--- config.mk ---
export PLATFORM = asap7
export DESIGN_NAME = tach_pulse_gen
export DESIGN_NICKNAME = d
export VERILOG_FILES = /design/src/rtl/tach_pulse_gen_pkg.sv /design/src/rtl/tach_pulse_gen_seq_divider.sv /design/src/rtl/tach_pulse_gen.sv
export SDC_FILE = /design/constraint.sdc
export NUM_CORES = 1
export LEC_CHECK = 0
export BUFFER_PORTS_ARGS = -buffer_cell BUFx2_ASAP7_75t_R
export CORE_ASPECT_RATIO = 1.25
export CORE_MARGIN = 1.2
export CORE_UTILIZATION = 56
export CORNER = BC
export DETAILED_ROUTE_END_ITERATION = 16
export PLACE_DENSITY = 0.75
export SLEW_MARGIN = 20
export SYNTH_ARGS = -nofsm -noshare
export SYNTH_HDL_FRONTEND = slang
export SYNTH_SLANG_ARGS = --single-unit
export TNS_END_PERCENT = 5
--- constraint.sdc ---
# times in ps, capacitances in fF
create_clock -name clk -period 1160 [get_ports clk]
set_input_delay 58 -clock clk [delete_from_list [all_inputs] [get_ports clk]]
set_output_delay 58 -clock clk [all_outputs]
set_load 2 [all_outputs]
--- src/rtl/tach_pulse_gen_pkg.sv ---
// Shared widths, FSM encoding and the clock-dependent ticks-per-minute constant
// for the tachometer pulse generator.
package tach_pkg;

  localparam int unsigned PERIOD_W = 40;
  localparam int unsigned DIV_W    = 48;

  typedef enum logic [1:0] {
    IDLE,
    DIVIDE,
    RUN
  } tach_state_t;

  function automatic logic [PERIOD_W-1:0] ticks_per_min(input int unsigned clk_period_ns);
    logic [63:0] w_ticks;
    w_ticks = 64'd60_000_000_000 / 64'(clk_period_ns);
    return w_ticks[PERIOD_W-1:0];
  endfunction

endpackage

--- src/rtl/tach_pulse_gen_seq_divider.sv ---
// Restoring divider, one quotient bit per clock. The first bit is resolved in the
// start cycle, so the quotient is complete DVD_W-1 clocks after start.
module seq_divider #(
  parameter int unsigned DVD_W = 40,
  parameter int unsigned DVS_W = 48
) (
  input  logic             clk,
  input  logic             rst,
  input  logic             start,
  input  logic [DVD_W-1:0] dividend,
  input  logic [DVS_W-1:0] divisor,
  output logic             done,
  output logic [DVD_W-1:0] quotient
);

  localparam int unsigned CNT_W = $clog2(DVD_W);

  logic             r_busy;
  logic [CNT_W-1:0] r_cnt;
  logic [DVS_W-1:0] r_rem;
  logic [DVD_W-1:0] r_quo;
  logic [DVS_W-1:0] r_dvs;

  logic [DVS_W-1:0] w_src_rem;
  logic [DVD_W-1:0] w_src_quo;
  logic [DVS_W-1:0] w_src_dvs;
  logic [DVS_W:0]   w_trial;
  logic             w_ge;
  logic [DVS_W-1:0] w_nrem;
  logic [DVD_W-1:0] w_nquo;

  // The shifted-out dividend bits and the new quotient bits share r_quo.
  always_comb begin
    w_src_rem = start ? '0       : r_rem;
    w_src_quo = start ? dividend : r_quo;
    w_src_dvs = start ? divisor  : r_dvs;
    w_trial   = {w_src_rem, w_src_quo[DVD_W-1]};
    w_ge      = (w_trial >= {1'b0, w_src_dvs});
    w_nrem    = w_ge ? (w_trial[DVS_W-1:0] - w_src_dvs) : w_trial[DVS_W-1:0];
    w_nquo    = {w_src_quo[DVD_W-2:0], w_ge};
  end

  always_ff @(posedge clk or posedge rst) begin
    if (rst) begin
      r_busy <= 1'b0;
      r_cnt  <= '0;
      r_rem  <= '0;
      r_quo  <= '0;
      r_dvs  <= '0;
    end else if (start) begin
      r_busy <= 1'b1;
      r_cnt  <= CNT_W'(DVD_W - 1);
      r_rem  <= w_nrem;
      r_quo  <= w_nquo;
      r_dvs  <= divisor;
    end else if (r_busy && (r_cnt != '0)) begin
      r_cnt  <= r_cnt - 1'b1;
      r_rem  <= w_nrem;
      r_quo  <= w_nquo;
    end else if (r_busy) begin
      r_busy <= 1'b0;
    end
  end

  assign done     = r_busy && (r_cnt == '0);
  assign quotient = r_quo;

endmodule

--- src/rtl/tach_pulse_gen.sv ---
// Tachometer pulse-train generator: converts an RPM command into a clock-count
// period and emits a glitch-free ~50% square wave at PPR pulses per revolution.
module tach_pulse_gen
  import tach_pkg::*;
#(
  parameter int CLK_PERIOD = 10,
  parameter int PPR        = 20
) (
  input  logic                clk,
  input  logic                rst,
  input  logic [31:0]         rpm_cmd,
  input  logic                cmd_valid,
  output logic                cmd_ready,
  output logic                data,
  output logic [PERIOD_W-1:0] period_clks,
  output logic                running
);

  localparam logic [PERIOD_W-1:0] TICKS_PER_MIN = ticks_per_min(CLK_PERIOD);
  localparam logic [DIV_W-1:0]    PPR_W         = DIV_W'(PPR);

  tach_state_t r_state, w_state_nxt;

  logic                r_data;
  logic                r_running;
  logic [PERIOD_W-1:0] r_period;
  logic [PERIOD_W-1:0] r_phase;
  logic [PERIOD_W-1:0] r_pend;
  logic                r_pend_valid;
  logic                r_stop;

  logic                w_ready;
  logic                w_go;
  logic                w_stop_cmd;
  logic [DIV_W-1:0]    w_divisor;
  logic                w_div_done;
  logic [PERIOD_W-1:0] w_quotient;
  logic [PERIOD_W-1:0] w_q;
  logic                w_boundary;
  logic                w_stop_now;
  logic                w_pend_avail;
  logic [PERIOD_W-1:0] w_pend_val;

  assign w_ready    = (r_state == IDLE) || (r_state == RUN);
  assign w_go       = cmd_valid && w_ready && (rpm_cmd != '0);
  assign w_stop_cmd = cmd_valid && w_ready && (rpm_cmd == '0) && (r_state == RUN);
  assign w_divisor  = DIV_W'(rpm_cmd) * PPR_W;

  seq_divider #(
    .DVD_W (PERIOD_W),
    .DVS_W (DIV_W)
  ) u_div (
    .clk      (clk),
    .rst      (rst),
    .start    (w_go),
    .dividend (TICKS_PER_MIN),
    .divisor  (w_divisor),
    .done     (w_div_done),
    .quotient (w_quotient)
  );

  assign w_q = (w_quotient < PERIOD_W'(2)) ? PERIOD_W'(2) : w_quotient;

  // Boundary is the last cycle of a low phase; a result finishing on that very
  // cycle is forwarded so it is not held back a whole period.
  assign w_boundary   = r_running && !r_data && (r_phase == PERIOD_W'(1));
  assign w_stop_now   = w_boundary && r_stop && !w_go;
  assign w_pend_avail = r_pend_valid || w_div_done;
  assign w_pend_val   = w_div_done ? w_q : r_pend;

  always_ff @(posedge clk or posedge rst) begin
    if (rst) r_state <= IDLE;
    else     r_state <= w_state_nxt;
  end

  always_comb begin
    w_state_nxt = r_state;
    unique case (r_state)
      IDLE:    if (w_go) w_state_nxt = DIVIDE;
      DIVIDE:  if (w_div_done) w_state_nxt = RUN;
      RUN: begin
        if (w_go)            w_state_nxt = DIVIDE;
        else if (w_stop_now) w_state_nxt = IDLE;
      end
      default: w_state_nxt = IDLE;
    endcase
  end

  always_ff @(posedge clk or posedge rst) begin
    if (rst) begin
      r_data       <= 1'b0;
      r_running    <= 1'b0;
      r_period     <= '0;
      r_phase      <= '0;
      r_pend       <= '0;
      r_pend_valid <= 1'b0;
      r_stop       <= 1'b0;
    end else begin
      if (w_go)            r_stop <= 1'b0;
      else if (w_stop_cmd) r_stop <= 1'b1;

      if (w_stop_now) begin
        r_running    <= 1'b0;
        r_data       <= 1'b0;
        r_period     <= '0;
        r_phase      <= '0;
        r_pend_valid <= 1'b0;
        r_stop       <= 1'b0;
      end else if (w_div_done && !r_running) begin
        r_running    <= 1'b1;
        r_data       <= 1'b1;
        r_period     <= w_q;
        r_phase      <= w_q >> 1;
        r_pend_valid <= 1'b0;
      end else if (w_boundary) begin
        r_data <= 1'b1;
        if (w_pend_avail) begin
          r_period     <= w_pend_val;
          r_phase      <= w_pend_val >> 1;
          r_pend_valid <= 1'b0;
        end else begin
          r_phase <= r_period >> 1;
        end
      end else begin
        if (w_div_done) begin
          r_pend       <= w_q;
          r_pend_valid <= 1'b1;
        end
        if (r_running) begin
          if (r_data && (r_phase == PERIOD_W'(1))) begin
            r_data  <= 1'b0;
            r_phase <= r_period - (r_period >> 1);
          end else begin
            r_phase <= r_phase - 1'b1;
          end
        end
      end
    end
  end

  assign cmd_ready   = w_ready;
  assign data        = r_data;
  assign period_clks = r_period;
  assign running     = r_running;

endmodule

After elaboration in Yosys (flattened, before gate mapping) --
Index checks and enable logic that the tools add are counted.
Storage, ports and cells: register bits after elaboration 269, bits of input ports 35, output and inout bits 43
Cells by class: bitwise logic cells 3, equal/unequal tests 8, add/sub/neg operators 4, magnitude comparators 2, multiplexer cells 44, reduce and logical (&&, ||, !) cells 35, multiply operators 1
Operator list (number):
- two-way mux 40 bit | 14
- two-way mux 48 bit | 5
- >= comparator 49 x 48 -> 1 bit | 1
- subtractor 48 bit | 1
- equality test 40 x 1 -> 1 bit (second input constant) | 1
- < comparator 40 x 2 -> 1 bit (second input constant) | 1
- subtractor 40 x 1 -> 40 bit (second input constant) | 1
- subtractor 40 x 39 -> 40 bit | 1
- two-way mux 39 bit | 1
- multiplier 32 x 3 -> 35 bit (second input constant) | 1
- zero test 32 bit | 1
- nonzero test 32 bit | 1
- two-way mux 1 bit | 17
- logical AND 1 bit | 12
- two-way mux 6 bit | 2
- nonzero test 4 bit | 3
- nonzero test 3 bit | 3
- two-way mux 2 bit | 4
- zero test 6 bit | 1
- case mux 2 bit (3 select lines) | 1
- AND reduction 2 bit | 3
- AND reduction 3 bit | 2
- nonzero test 6 bit | 1
- subtractor 6 x 1 -> 6 bit (second input constant) | 1
- other kinds (11) | 18

Longest topological paths before layout --
Gate-level depths: netlist (run 1).
depth in word-level cells 9, gate-level depth with buffers 20, mapped depth without buffers 18

By module --
A second synthesis (run 1) with hierarchy kept.
Second synthesis, totals: cells, all modules 3017, area total of the unflattened synthesis 377.185 um^2
Modules (own cells, without submodules):
- tach_pulse_gen | cells each 1783, seq. area each 47.764 um^2, times used 1, area each 213.597 um^2
- seq_divider | cells each 1234, seq. area each 54.208 um^2, times used 1, area each 163.588 um^2

Least setup slack after synthesis (run 1) --
OpenSTA, ideal clock, no wires.
path kind input -> register, from input port rpm_cmd[28], to register u_div.r_rem[1], setup slack 649.9 ps, stages on the path 19, setup time 14.8 ps, required time 1145.2 ps, arrival 495.3 ps, cell sequence BUFx2 > AND2x2 > FAx1 > INVx1 > AND3x1 > AO21x1 > AO32x1 > AO21x1 > AO21x1 > AO221x1 > AO211x2 > AND4x1 > AOI221x1 > NAND3x1 > OA21x2 > AND2x2 > BUFx2 > BUFx3 > AO22x1
On the way: longest elaborated chain between the ends 7, elaborated cells between the ends (all ways) 12, those cells by class add/sub (1); mul (1); order compare (1); mux (6); reduce/logical (3)
RTL lines:
- start, declared | line tach_pulse_gen.sv:11 | input logic [31:0] rpm_cmd,
- parallel branches: the longest is 7 deep, another holds >= comparator 49 x 48 -> 1 bit
- end signal, assigned | line tach_pulse_gen_seq_divider.sv:53 | r_rem <= w_nrem;
- end signal, assigned | line tach_pulse_gen_seq_divider.sv:58 | r_rem <= w_nrem;
- end, declared | line tach_pulse_gen_seq_divider.sv:20 | logic [DVS_W-1:0] r_rem;
Parallel ways; which one is timed is not known. The select of a mux whose other input is x is not followed. A chain may end at the register's enable or synchronous reset.

Worst setup path after layout (run 1) --
from input port rpm_cmd[27], to register u_div.r_rem[7]
Same word-level chain as after synthesis.

==> flow_metrics.env, run 1 <==
export IMPL_drc=0
export IMPL_cts_tree="done"
export IMPL_htreeDepth=1
export IMPL_diodes=0
export IMPL_drv_slew=0
export IMPL_holdWs_ps=18.2
export IMPL_synth_avg_cell_area_um2=0.128
export IMPL_root_buffer="BUFx8"
export IMPL_fillers=3426
export IMPL_clkLatencyLatePin_ps=67
export IMPL_worstPathRequired_ps=1209
export IMPL_relSlewSlack_pct=24.4
export IMPL_fin_cells=3273
export IMPL_grt_max_degree=129
export IMPL_synthToLayoutAreaGrowth_pct=3.89
export IMPL_globalRouteOverflowTotal=0
export IMPL_cts_buffers=15
export IMPL_drv_cap=0
export IMPL_port_buffers=77
export IMPL_critical_path_class="primary input to register"
export IMPL_finalWorstSetupSlack_ps=517
export IMPL_p_leak_nw=239
export IMPL_synth_flop_cell="DFFASRHQNx1"
export IMPL_placedCellCount=3246
export IMPL_vias=27700
export IMPL_hold_path_class="primary input to register"
export IMPL_ys_top_cells_by_area="DFFASRHQNx1 28%, XNOR2x2 8.1%, AO21x1 6.0%, NAND2x1 5.6%, OA21x2 4.9%"
export IMPL_yosys_warnings=1
export IMPL_post_route_min_period_ps=643
export IMPL_clock_sinks=269
export IMPL_routabilityCongestion=0.591
export IMPL_die_w_um=25.4
export IMPL_cts_buffer_depth=3
export IMPL_grt_pass1_vias=24600
export IMPL_routed_wire_length_per_instance_um=2.52
export IMPL_grt_usage_pct=12.2
export IMPL_power_density_nw_per_um2=6970
export IMPL_clock_skew_ps=8.96
export IMPL_end_kind="register"
export IMPL_setup_tns_ps=0
export IMPL_drtIter0Drc=841
export IMPL_first_pass_iters=4
export IMPL_setup_viol=0
export IMPL_fp_row_count=105
export IMPL_ys_seq_area_share_pct=27.6
export IMPL_path_clk_slew_ps=15
export IMPL_ctsResizeCount=0
export IMPL_ys_types=49
export IMPL_dieArea_um2=789
export IMPL_final_hold_viol_count=0
export IMPL_cp_start_kind="primary input"
export IMPL_min_period_over_period_pct=55.5
export IMPL_finalWirelength_um=8240
export IMPL_nets=3092
export IMPL_initial_core_util_pct=56.8
export IMPL_final_antenna_net_count=0
export IMPL_tightest_slew_ps=242
export IMPL_cts_hold_buffers=0
export IMPL_fin_util_pct=59.1
export IMPL_drive_gt1_share_pct=31.9
export IMPL_synthesis_area_um2=369
export IMPL_status="completed"
export IMPL_rsz0062_at_grt="no"
export IMPL_cp_arrival_ps=692
export IMPL_vias_per_cell=8.46
export IMPL_post_synth_top_area_fraction_pct=27.6
export IMPL_layout_common_cells="269 x DFFASRHQNx1, 269 x TIEHIx1, 254 x INVx1"
export IMPL_postCtsSetupRepairBufs=0
export IMPL_crit_fanout=62
export IMPL_die_h_um=31.1
export IMPL_vdd_drop_max_mv=3.27
export IMPL_post_place_ws_ps=458
export IMPL_synthArstFlopShare_pct=100
export IMPL_pin_count=78
export IMPL_hpwl_um=6090
export IMPL_grt_pass1_wl_um=12800
export IMPL_synth_largest_area_cell="DFFASRHQNx1"
export IMPL_synth_seq_cells=269
export IMPL_core_area_um2=649
export IMPL_max_freq_ghz=1.55
export IMPL_synthCells=2883
-- worst paths after layout --
kind	startpoint	end	slack [ps]	cells after the start
setup / recovery	rpm_cmd[27]	u_div.r_rem[7]	517	16
setup reg to reg	r_state[0]	u_div.r_rem[7]	523	14
max in group asynchronous	rst	u_div.quotient[15]	946	5
min in group asynchronous	rst	period_clks[34]	28	2
hold reg to reg	r_pend[1]	r_pend[1]	39	1
hold / removal	rpm_cmd[0]	u_div.r_dvs[2]	18	2
-- cells in the mapped netlist, types with 68 or more instances --
library cell and number:
AO21x1 253, AO32x1 68, DFFASRHQNx1 269, NOR2x1 97
OAI21x1 83, INVx1 255, XNOR2x2 187, OAI22x1 75
AND3x1 109, AND2x2 164, OR3x1 92, OA211x2 107
NAND2x1 236, OA21x2 177, BUFx2 147
-- layout make-up --
class	instances	area (µm²)	area share [%]
multi-input combinational	2152	239	62.3
sequential	269	102	26.6
tie	269	11.8	3.07
inverter	256	11.2	2.93
timing repair buffer	92	7.57	1.97
tap	210	6.12	1.60
clock buffer	17	4.84	1.26
clock inverter	8	1.01	0.262
-- state kept, by name, summed over array words and instances (netlist names) --
| name | cells |
|---|---|
| period_clks | 40 |
| u_div.r_cnt | 6 |
| r_pend_valid | 1 |
| u_div.r_busy | 1 |
| u_div.r_dvs | 48 |
| r_stop | 1 |
| data | 1 |
| running | 1 |
| r_pend | 40 |
| r_phase | 40 |
| r_state | 2 |
| u_div.quotient | 40 |
| u_div.r_rem | 48 |
-- cells by family (layout without fill, tap and decap cells) --
logic type,after synthesis,after routing,share of synthesized area [%]
DFF,269,269,27.6
and+or+nand+nor,917,917,23.0
AOI/OAI and AO/OA,930,930,28.8
xor gates and xnor gates,254,254,11.1
other,1,269,0.0119
buffers and inverters,461,373,7.63
adders and majority gates,51,51,1.85
-- stage by stage --
| step | total power, W | instance area, µm² |
|---|---|---|
| 2_1_floorplan | 0.00226 | 381 |
| 3_5_place_dp | 0.00240 | 377 |
| 5_1_grt | 0.00276 | 383 |
| 3_3_place_gp | 0.00238 | 377 |
| 4_1_cts | 0.00266 | 383 |
| 6_report | 0.00267 | 383 |
-- per-layer routing --
metal | wire length, µm | global-route usage (%) | vias up
M3 | 4520 | 28.2 | 1771
M2 | 2810 | 27.3 | 15600
M7 | 0 | 0.0212 | -
M1 | - | - | 10200
M5 | 185 | 1.81 | 0
M4 | 722 | 1.01 | 104
M6 | 0 | 0 | 0
-- where the power goes --
part           switching, W  internal [W]
clock              0.000133      0.000124
combinational      0.000833      0.000923
sequential         0.000156      0.000502
-- worst max-delay path: stages --
cell      delay [ps]
BUFx2             32
OR4x1             39
OR4x1             33
OA31x2            69
BUFx3             65
OA211x2           60
OA211x2           26
AO221x2           31
OA31x2            24
AND4x1            18
AOI221x1          21
NAND3x1           12
OAI21x1           49
NAND2x2           61
OAI22x1           23
AO22x1            24
Power figures use the tool's default switching activity.
==> run 2, diff against run 1 <==
--- a/config.mk
+++ b/config.mk
@@ -5,6 +5,7 @@
 export SDC_FILE = /design/constraint.sdc
 export NUM_CORES = 1
 export LEC_CHECK = 0
+export ABC_AREA = 1
 export BUFFER_PORTS_ARGS = -buffer_cell BUFx2_ASAP7_75t_R
 export CORE_ASPECT_RATIO = 1.25
 export CORE_MARGIN = 1.2
==> constraint.sdc (replaced) <==
# times in ps, capacitances in fF
create_clock -name clk -period 604 [get_ports clk]
set_input_delay 30.2 -clock clk [delete_from_list [all_inputs] [get_ports clk]]
set_output_delay 30.2 -clock clk [all_outputs]
set_load 2 [all_outputs]
==> flow_metrics.env, run 2 <==
export IMPL_grt_usage_pct=12.0
export IMPL_finalWirelength_um=8390
export IMPL_rsz0062_at_grt="no"
export IMPL_max_freq_ghz=1.94
export IMPL_clkLatencyLatePin_ps=68
export IMPL_vias=28600
export IMPL_path_clk_slew_ps=15
export IMPL_fin_util_pct=60.4
export IMPL_hpwl_um=6740
export IMPL_cp_arrival_ps=565
export IMPL_drc=0
export IMPL_cpPeakStageDelay_ps=56
export IMPL_yosys_warnings=1
export IMPL_hold_path_class="primary input to register"
export IMPL_critPathMostFrequentCell="NAND2x1"
export IMPL_initial_core_util_pct=56.9
export IMPL_root_buffer="BUFx8"
export IMPL_wl_m3_um=4610
export IMPL_pin_count=78
export IMPL_core_area_um2=688
export IMPL_crit_path_top_delay_cell="NAND2x1"
export IMPL_synth_flop_cell="DFFASRHQNx1"
export IMPL_die_w_um=26.0
export IMPL_dieArea_um2=832
export IMPL_fillers=3896
export IMPL_fp_row_count=108
export IMPL_vias_per_cell=7.45
export IMPL_setup_tns_ps=0
export IMPL_clock_skew_ps=8.15
export IMPL_final_hold_viol_count=0
export IMPL_grt_pass1_wl_um=13200
export IMPL_nets=3652
export IMPL_tightest_slew_ps=198
export IMPL_routabilityCongestion=0.597
export IMPL_cp_start_kind="register"
export IMPL_p_leak_nw=243
export IMPL_clock_sinks=269
export IMPL_final_antenna_net_count=0
export IMPL_critical_path_buf_inv_count=4
export IMPL_layout_common_cells="517 x INVx1, 383 x NOR2x1, 335 x NAND2x1"
export IMPL_ys_seq_area_share_pct=26.1
export IMPL_drive_gt1_share_pct=18.9
export IMPL_drv_slew=0
export IMPL_first_pass_iters=4
export IMPL_critical_path_class="register to register"
export IMPL_cts_buffers=16
export IMPL_synthCells=3350
export IMPL_routed_wire_length_per_instance_um=2.19
export IMPL_port_buffers=77
export IMPL_ctsResizeCount=0
export IMPL_post_synth_top_area_fraction_pct=26.1
export IMPL_synth_most_common_cell="INVx1"
export IMPL_synth_seq_cells=269
export IMPL_die_h_um=32.0
export IMPL_grt_pass1_vias=25600
export IMPL_synth_avg_cell_area_um2=0.117
export IMPL_synth_largest_area_cell="DFFASRHQNx1"
export IMPL_crit_fanout=75
export IMPL_globalRouteOverflowTotal=0
export IMPL_ys_types=44
export IMPL_path_cells="AND2x2 > OAI21x1 > BUFx6f > NAND2x1 > OAI21x1 > NAND2x1 > NAND2x1 > OAI21x1 > NAND2x1 > INVx1 > NAND3x1 > NAND2x1 > AOI21x1 > NOR3x1 > INVx1 > NAND2x2 > BUFx6f > AOI21x1 > OAI21x1"
export IMPL_largestRegisters="u_div.r_dvs: 48 flops, u_div.r_rem: 48 flops"
export IMPL_postCtsSetupRepairBufs=0
export IMPL_power_density_nw_per_um2=13100
export IMPL_synthArstFlopShare_pct=100
export IMPL_relSlewSlack_pct=38.2
export IMPL_layout_commonest_cell="INVx1"
export IMPL_synthToLayoutAreaGrowth_pct=6.20
export IMPL_ys_top_cells_by_area="DFFASRHQNx1 26%, OAI21x1 8.7%, NOR2x1 8.6%, AOI21x1 7.6%, NAND2x1 7.5%"
export IMPL_m4_length_um=751
export IMPL_drtIter0Drc=467
export IMPL_status="completed"
export IMPL_cts_buffer_depth=3
export IMPL_min_period_over_period_pct=85.2
export IMPL_htreeDepth=1
export IMPL_synth_common_cells="520 x INVx1, 386 x NOR2x1, 335 x NAND2x1"
export IMPL_cts_tree="done"
export IMPL_diodes=0
export IMPL_setup_viol=0
export IMPL_post_route_min_period_ps=515
export IMPL_drv_cap=0
export IMPL_crit_family="simple AND/OR/NAND/NOR gates"
export IMPL_wl_m2_um=2920
export IMPL_synthesis_area_um2=391
export IMPL_vdd_drop_max_mv=4.96
export IMPL_end_kind="register"
export IMPL_worstPathRequired_ps=654
export IMPL_grt_max_degree=94
run 2: cell count changes in the layout (fill, tap and decap cells not counted), moves of 116 or more:
| cell | before | now |
|---|---|---|
| OAI21x1 | 83 | 293 |
| AOI21x1 | 55 | 254 |
| NOR2x1 | 97 | 383 |
| INVx1 | 254 | 517 |
| XNOR2x2 | 187 | 37 |
| OA21x2 | 177 | 61 |
run 2: where the power goes:
part	total [W]	internal [W]	leakage, nW	switching [W]
logic	0.00384	0.00150	207	0.00234
clock network	0.000528	0.000260	6.18	0.000268
registers	0.00106	0.000895	30.3	0.000166
run 2: cell families after synthesis:
family | share of synthesized area [%]
AOI/OAI and AO/OA | 28.5
buffers and inverters | 8.58
adders and majority gates | 0.104
other | 0.0112
xor gates and xnor gates | 8.06
DFF | 26.1
and+or+nand+nor | 28.7
run 2: metal layers:
layer  vias to the layer above  part of all wire (%)  GRT usage (%)
M6                           0                     0              0
M1                       11200                     -              -
M5                           0                   1.4           1.37
M4                          92                   8.9           1.22
M7                           -                     0              0
M3                        1500                    55           27.6
M2                       15800                    35           27.3
run 2: layout make-up:
class / instances / area (µm²) / area share, %
Sequential cell: 269 / 102 / 24.5
Clock inverter: 10 / 2.13 / 0.512
Clock buffer: 18 / 5.25 / 1.26
Tap cell: 216 / 6.30 / 1.52
Tie cell: 269 / 11.8 / 2.83
Inverter: 526 / 23.2 / 5.57
Multi-Input combinational cell: 2424 / 256 / 61.6
Timing Repair Buffer: 109 / 9.00 / 2.16
run 2: final timing paths:
path                                 from         endpoint  slack, ps  depth (start not counted)
setup reg to reg               r_state[0]   u_div.r_rem[6]         89                         19
max in group asynchronous             rst  u_div.r_rem[30]        442                          7
setup / recovery               r_state[0]   u_div.r_rem[6]         89                         19
hold reg to reg            u_div.r_cnt[0]   u_div.r_cnt[0]         40                          1
min in group asynchronous             rst  period_clks[32]         11                          5
hold / removal                 rpm_cmd[1]   u_div.r_dvs[3]          4                          4
run 2: timing repair:
item | CTS | global route
endpoints found under the setup margin | 0 | 0
hold buffers | 7 | 1
endpoints found under the hold margin | 45 | 3
run 2: stage by stage:
stage	instances	area (µm²)	worst slack (ps)	hold slack [ps]	total power, W
2_1_floorplan	3618	403	61.2	37.8	0.00457
3_3_place_gp	3804	407	94.9	39.8	0.00487
3_5_place_dp	3804	407	92.4	40.5	0.00489
4_1_cts	3839	415	129	0.340	0.00542
5_1_grt	3841	416	90.0	2.99	0.00562
6_report	3841	416	89.2	3.85	0.00543
run 2: worst register-to-register path: stages, from the launching register on:
cell and delay (ps):
DFFASRHQNx1 51, AND2x2 23, OAI21x1 15, BUFx6f 27, NAND2x1 108, OAI21x1 22
NAND2x1 22, NAND2x1 10, OAI21x1 17, NAND2x1 14, INVx1 11, NAND3x1 8
NAND2x1 16, AOI21x1 15, NOR3x1 22, INVx1 14, NAND2x2 36, BUFx6f 31
AOI21x1 28, OAI21x1 12
==> run 3, diff against run 2 <==
--- a/config.mk
+++ b/config.mk
@@ -8,7 +8,7 @@
 export ABC_AREA = 1
 export BUFFER_PORTS_ARGS = -buffer_cell BUFx2_ASAP7_75t_R
 export CORE_ASPECT_RATIO = 1.25
-export CORE_MARGIN = 1.2
+export CORE_MARGIN = 1
 export CORE_UTILIZATION = 56
 export CORNER = BC
 export DETAILED_ROUTE_END_ITERATION = 16
==> flow_metrics.env, run 3 (synthesis gave the netlist of run 2 again) <==
export IMPL_status="completed"
export IMPL_core_area_um2=694
export IMPL_drv_cap=0
export IMPL_power_density_nw_per_um2=13100
export IMPL_clkLatencyLatePin_ps=70
export IMPL_fin_util_pct=59.8
export IMPL_port_buffers=77
export IMPL_synthToLayoutAreaGrowth_pct=6.08
export IMPL_tightest_slew_ps=263
export IMPL_vias_per_cell=7.45
export IMPL_routabilityCongestion=0.603
export IMPL_final_hold_viol_count=0
export IMPL_first_pass_iters=4
export IMPL_root_buffer="BUFx8"
export IMPL_layout_commonest_cell="INVx1"
export IMPL_drtIter0Drc=540
export IMPL_drive_gt1_share_pct=18.8
export IMPL_rsz0062_at_grt="no"
export IMPL_diodes=0
export IMPL_layout_common_cells="517 x INVx1, 383 x NOR2x1, 335 x NAND2x1"
export IMPL_grt_max_degree=111
export IMPL_dieArea_um2=809
export IMPL_pin_count=78
export IMPL_largestRegisters="u_div.r_dvs: 48 flops, u_div.r_rem: 48 flops"
export IMPL_cp_arrival_ps=573
export IMPL_critical_path_class="register to register"
export IMPL_setup_viol=0
export IMPL_crit_fanout=110
export IMPL_grt_pass1_wl_um=13200
export IMPL_path_clk_slew_ps=14
export IMPL_final_antenna_net_count=0
export IMPL_htreeDepth=1
export IMPL_worstPathRequired_ps=654
export IMPL_p_leak_nw=243
export IMPL_drc=0
export IMPL_routed_wire_length_per_instance_um=2.18
export IMPL_cp_startpoint="r_state[0]"
export IMPL_hold_path_class="primary input to register"
export IMPL_globalRouteOverflowTotal=0
export IMPL_setup_tns_ps=0
export IMPL_die_w_um=25.6
export IMPL_grt_pass1_vias=25800
export IMPL_cts_buffer_depth=3
export IMPL_multi_input_area_um2=256
export IMPL_cp_start_kind="register"
export IMPL_nets=3651
export IMPL_hpwl_um=6710
export IMPL_finalWirelength_um=8360
export IMPL_vias=28600
export IMPL_rr_startpoint="r_state[0]"
export IMPL_cts_buffers=16
export IMPL_clock_skew_ps=9.66
export IMPL_vdd_drop_max_mv=4.43
export IMPL_cts_tree="done"
export IMPL_worstHoldStart="rpm_cmd[31]"
export IMPL_post_route_min_period_ps=523
export IMPL_fp_row_count=109
export IMPL_min_period_over_period_pct=86.6
export IMPL_die_h_um=31.6
export IMPL_end_kind="register"
export IMPL_max_freq_ghz=1.91
export IMPL_fillers=4006
export IMPL_initial_core_util_pct=56.3
export IMPL_relSlewSlack_pct=17.7
export IMPL_grt_usage_pct=12.4
export IMPL_regArea_um2=102
export IMPL_drv_slew=0
export IMPL_clock_sinks=269
run 3: cell types whose count changed in the layout (fill, tap and decap cells not counted):
cell and delta:
CKINVDCx8 -1, BUFx6f +1, CKINVDCx5p33 -1, CKINVDCx11 +1, INVx3 +1, INVx5 -3
CKINVDCx6p67 -1, BUFx8 +2, BUFx3 -1, INVx4 -1
run 3: layout make-up:
type / instances / share of cell area (%)
inverter: 526 / 5.58
multi-input combinational: 2424 / 61.7
timing repair buffer: 108 / 2.16
tie: 269 / 2.83
clock inverter: 5 / 0.288
clock buffer: 21 / 1.37
tap: 218 / 1.53
sequential: 269 / 24.6
run 3: final timing paths:
check	to	slack, ps	cells after the start
worst max register to register	u_div.r_rem[36]	81	18
min in group asynchronous	r_pend[32]	8	4
worst min register to register	u_div.quotient[27]	31	1
worst max-delay path	u_div.r_rem[36]	81	18
worst min-delay path	u_div.r_dvs[36]	6	4
max in group asynchronous	u_div.r_rem[38]	462	5
run 3: per-layer routing:
metal / vias to the layer above / wire length, µm / track usage [%] / share of wire [%]
M7: - / 0 / 0 / 0
M6: 0 / 0 / 0 / 0
M5: 0 / 128 / 1.54 / 1.5
M4: 80 / 742 / 1.08 / 8.9
M3: 1506 / 4560 / 28.4 / 55
M2: 15900 / 2920 / 28.5 / 35
M1: 11200 / - / - / -
run 3: critical path: stages, from the launching register on:
cell,delay (ps)
DFFASRHQNx1,52
AND2x2,23
OAI21x1,18
BUFx6f,28
AND2x2,51
INVx1,9
OAI21x1,11
NOR2x1,12
NOR2x1,16
NAND2x1,23
INVx1,11
NAND2x1,13
NOR2x2,13
NAND2x1,13
NOR3x1,18
NOR3x2,43
BUFx6f,31
NOR2x1,16
OAI21x1,10
run 3: stage by stage:
stage                     instances  power, W  setup WS (ps)  hold slack (ps)  cell area (µm²)
final                          3840   0.00542           80.7             5.58              415
after CTS                      3839   0.00541            144             2.62              415
after floorplan                3618   0.00457           61.2             37.8              403
after global routing           3840   0.00563           72.9             3.37              415
after global placement         3806   0.00486            109             40.1              407
after detailed placement       3806   0.00489            103             40.6              407
run 3: power breakdown:
part / internal, W / leakage [nW] / switching, W
registers: 0.000896 / 30.3 / 0.000164
clock network: 0.000270 / 6.10 / 0.000253
logic: 0.00150 / 207 / 0.00234
run 3: what timing repair did:
| item | 4_1_cts | 5_1_grt |
|---|---|---|
| setup buffers | 0 | 0 |
| hold buffers | 7 | 0 |
| endpoints found under the hold margin | 40 | 0 |
| gates resized for setup | 0 | 0 |
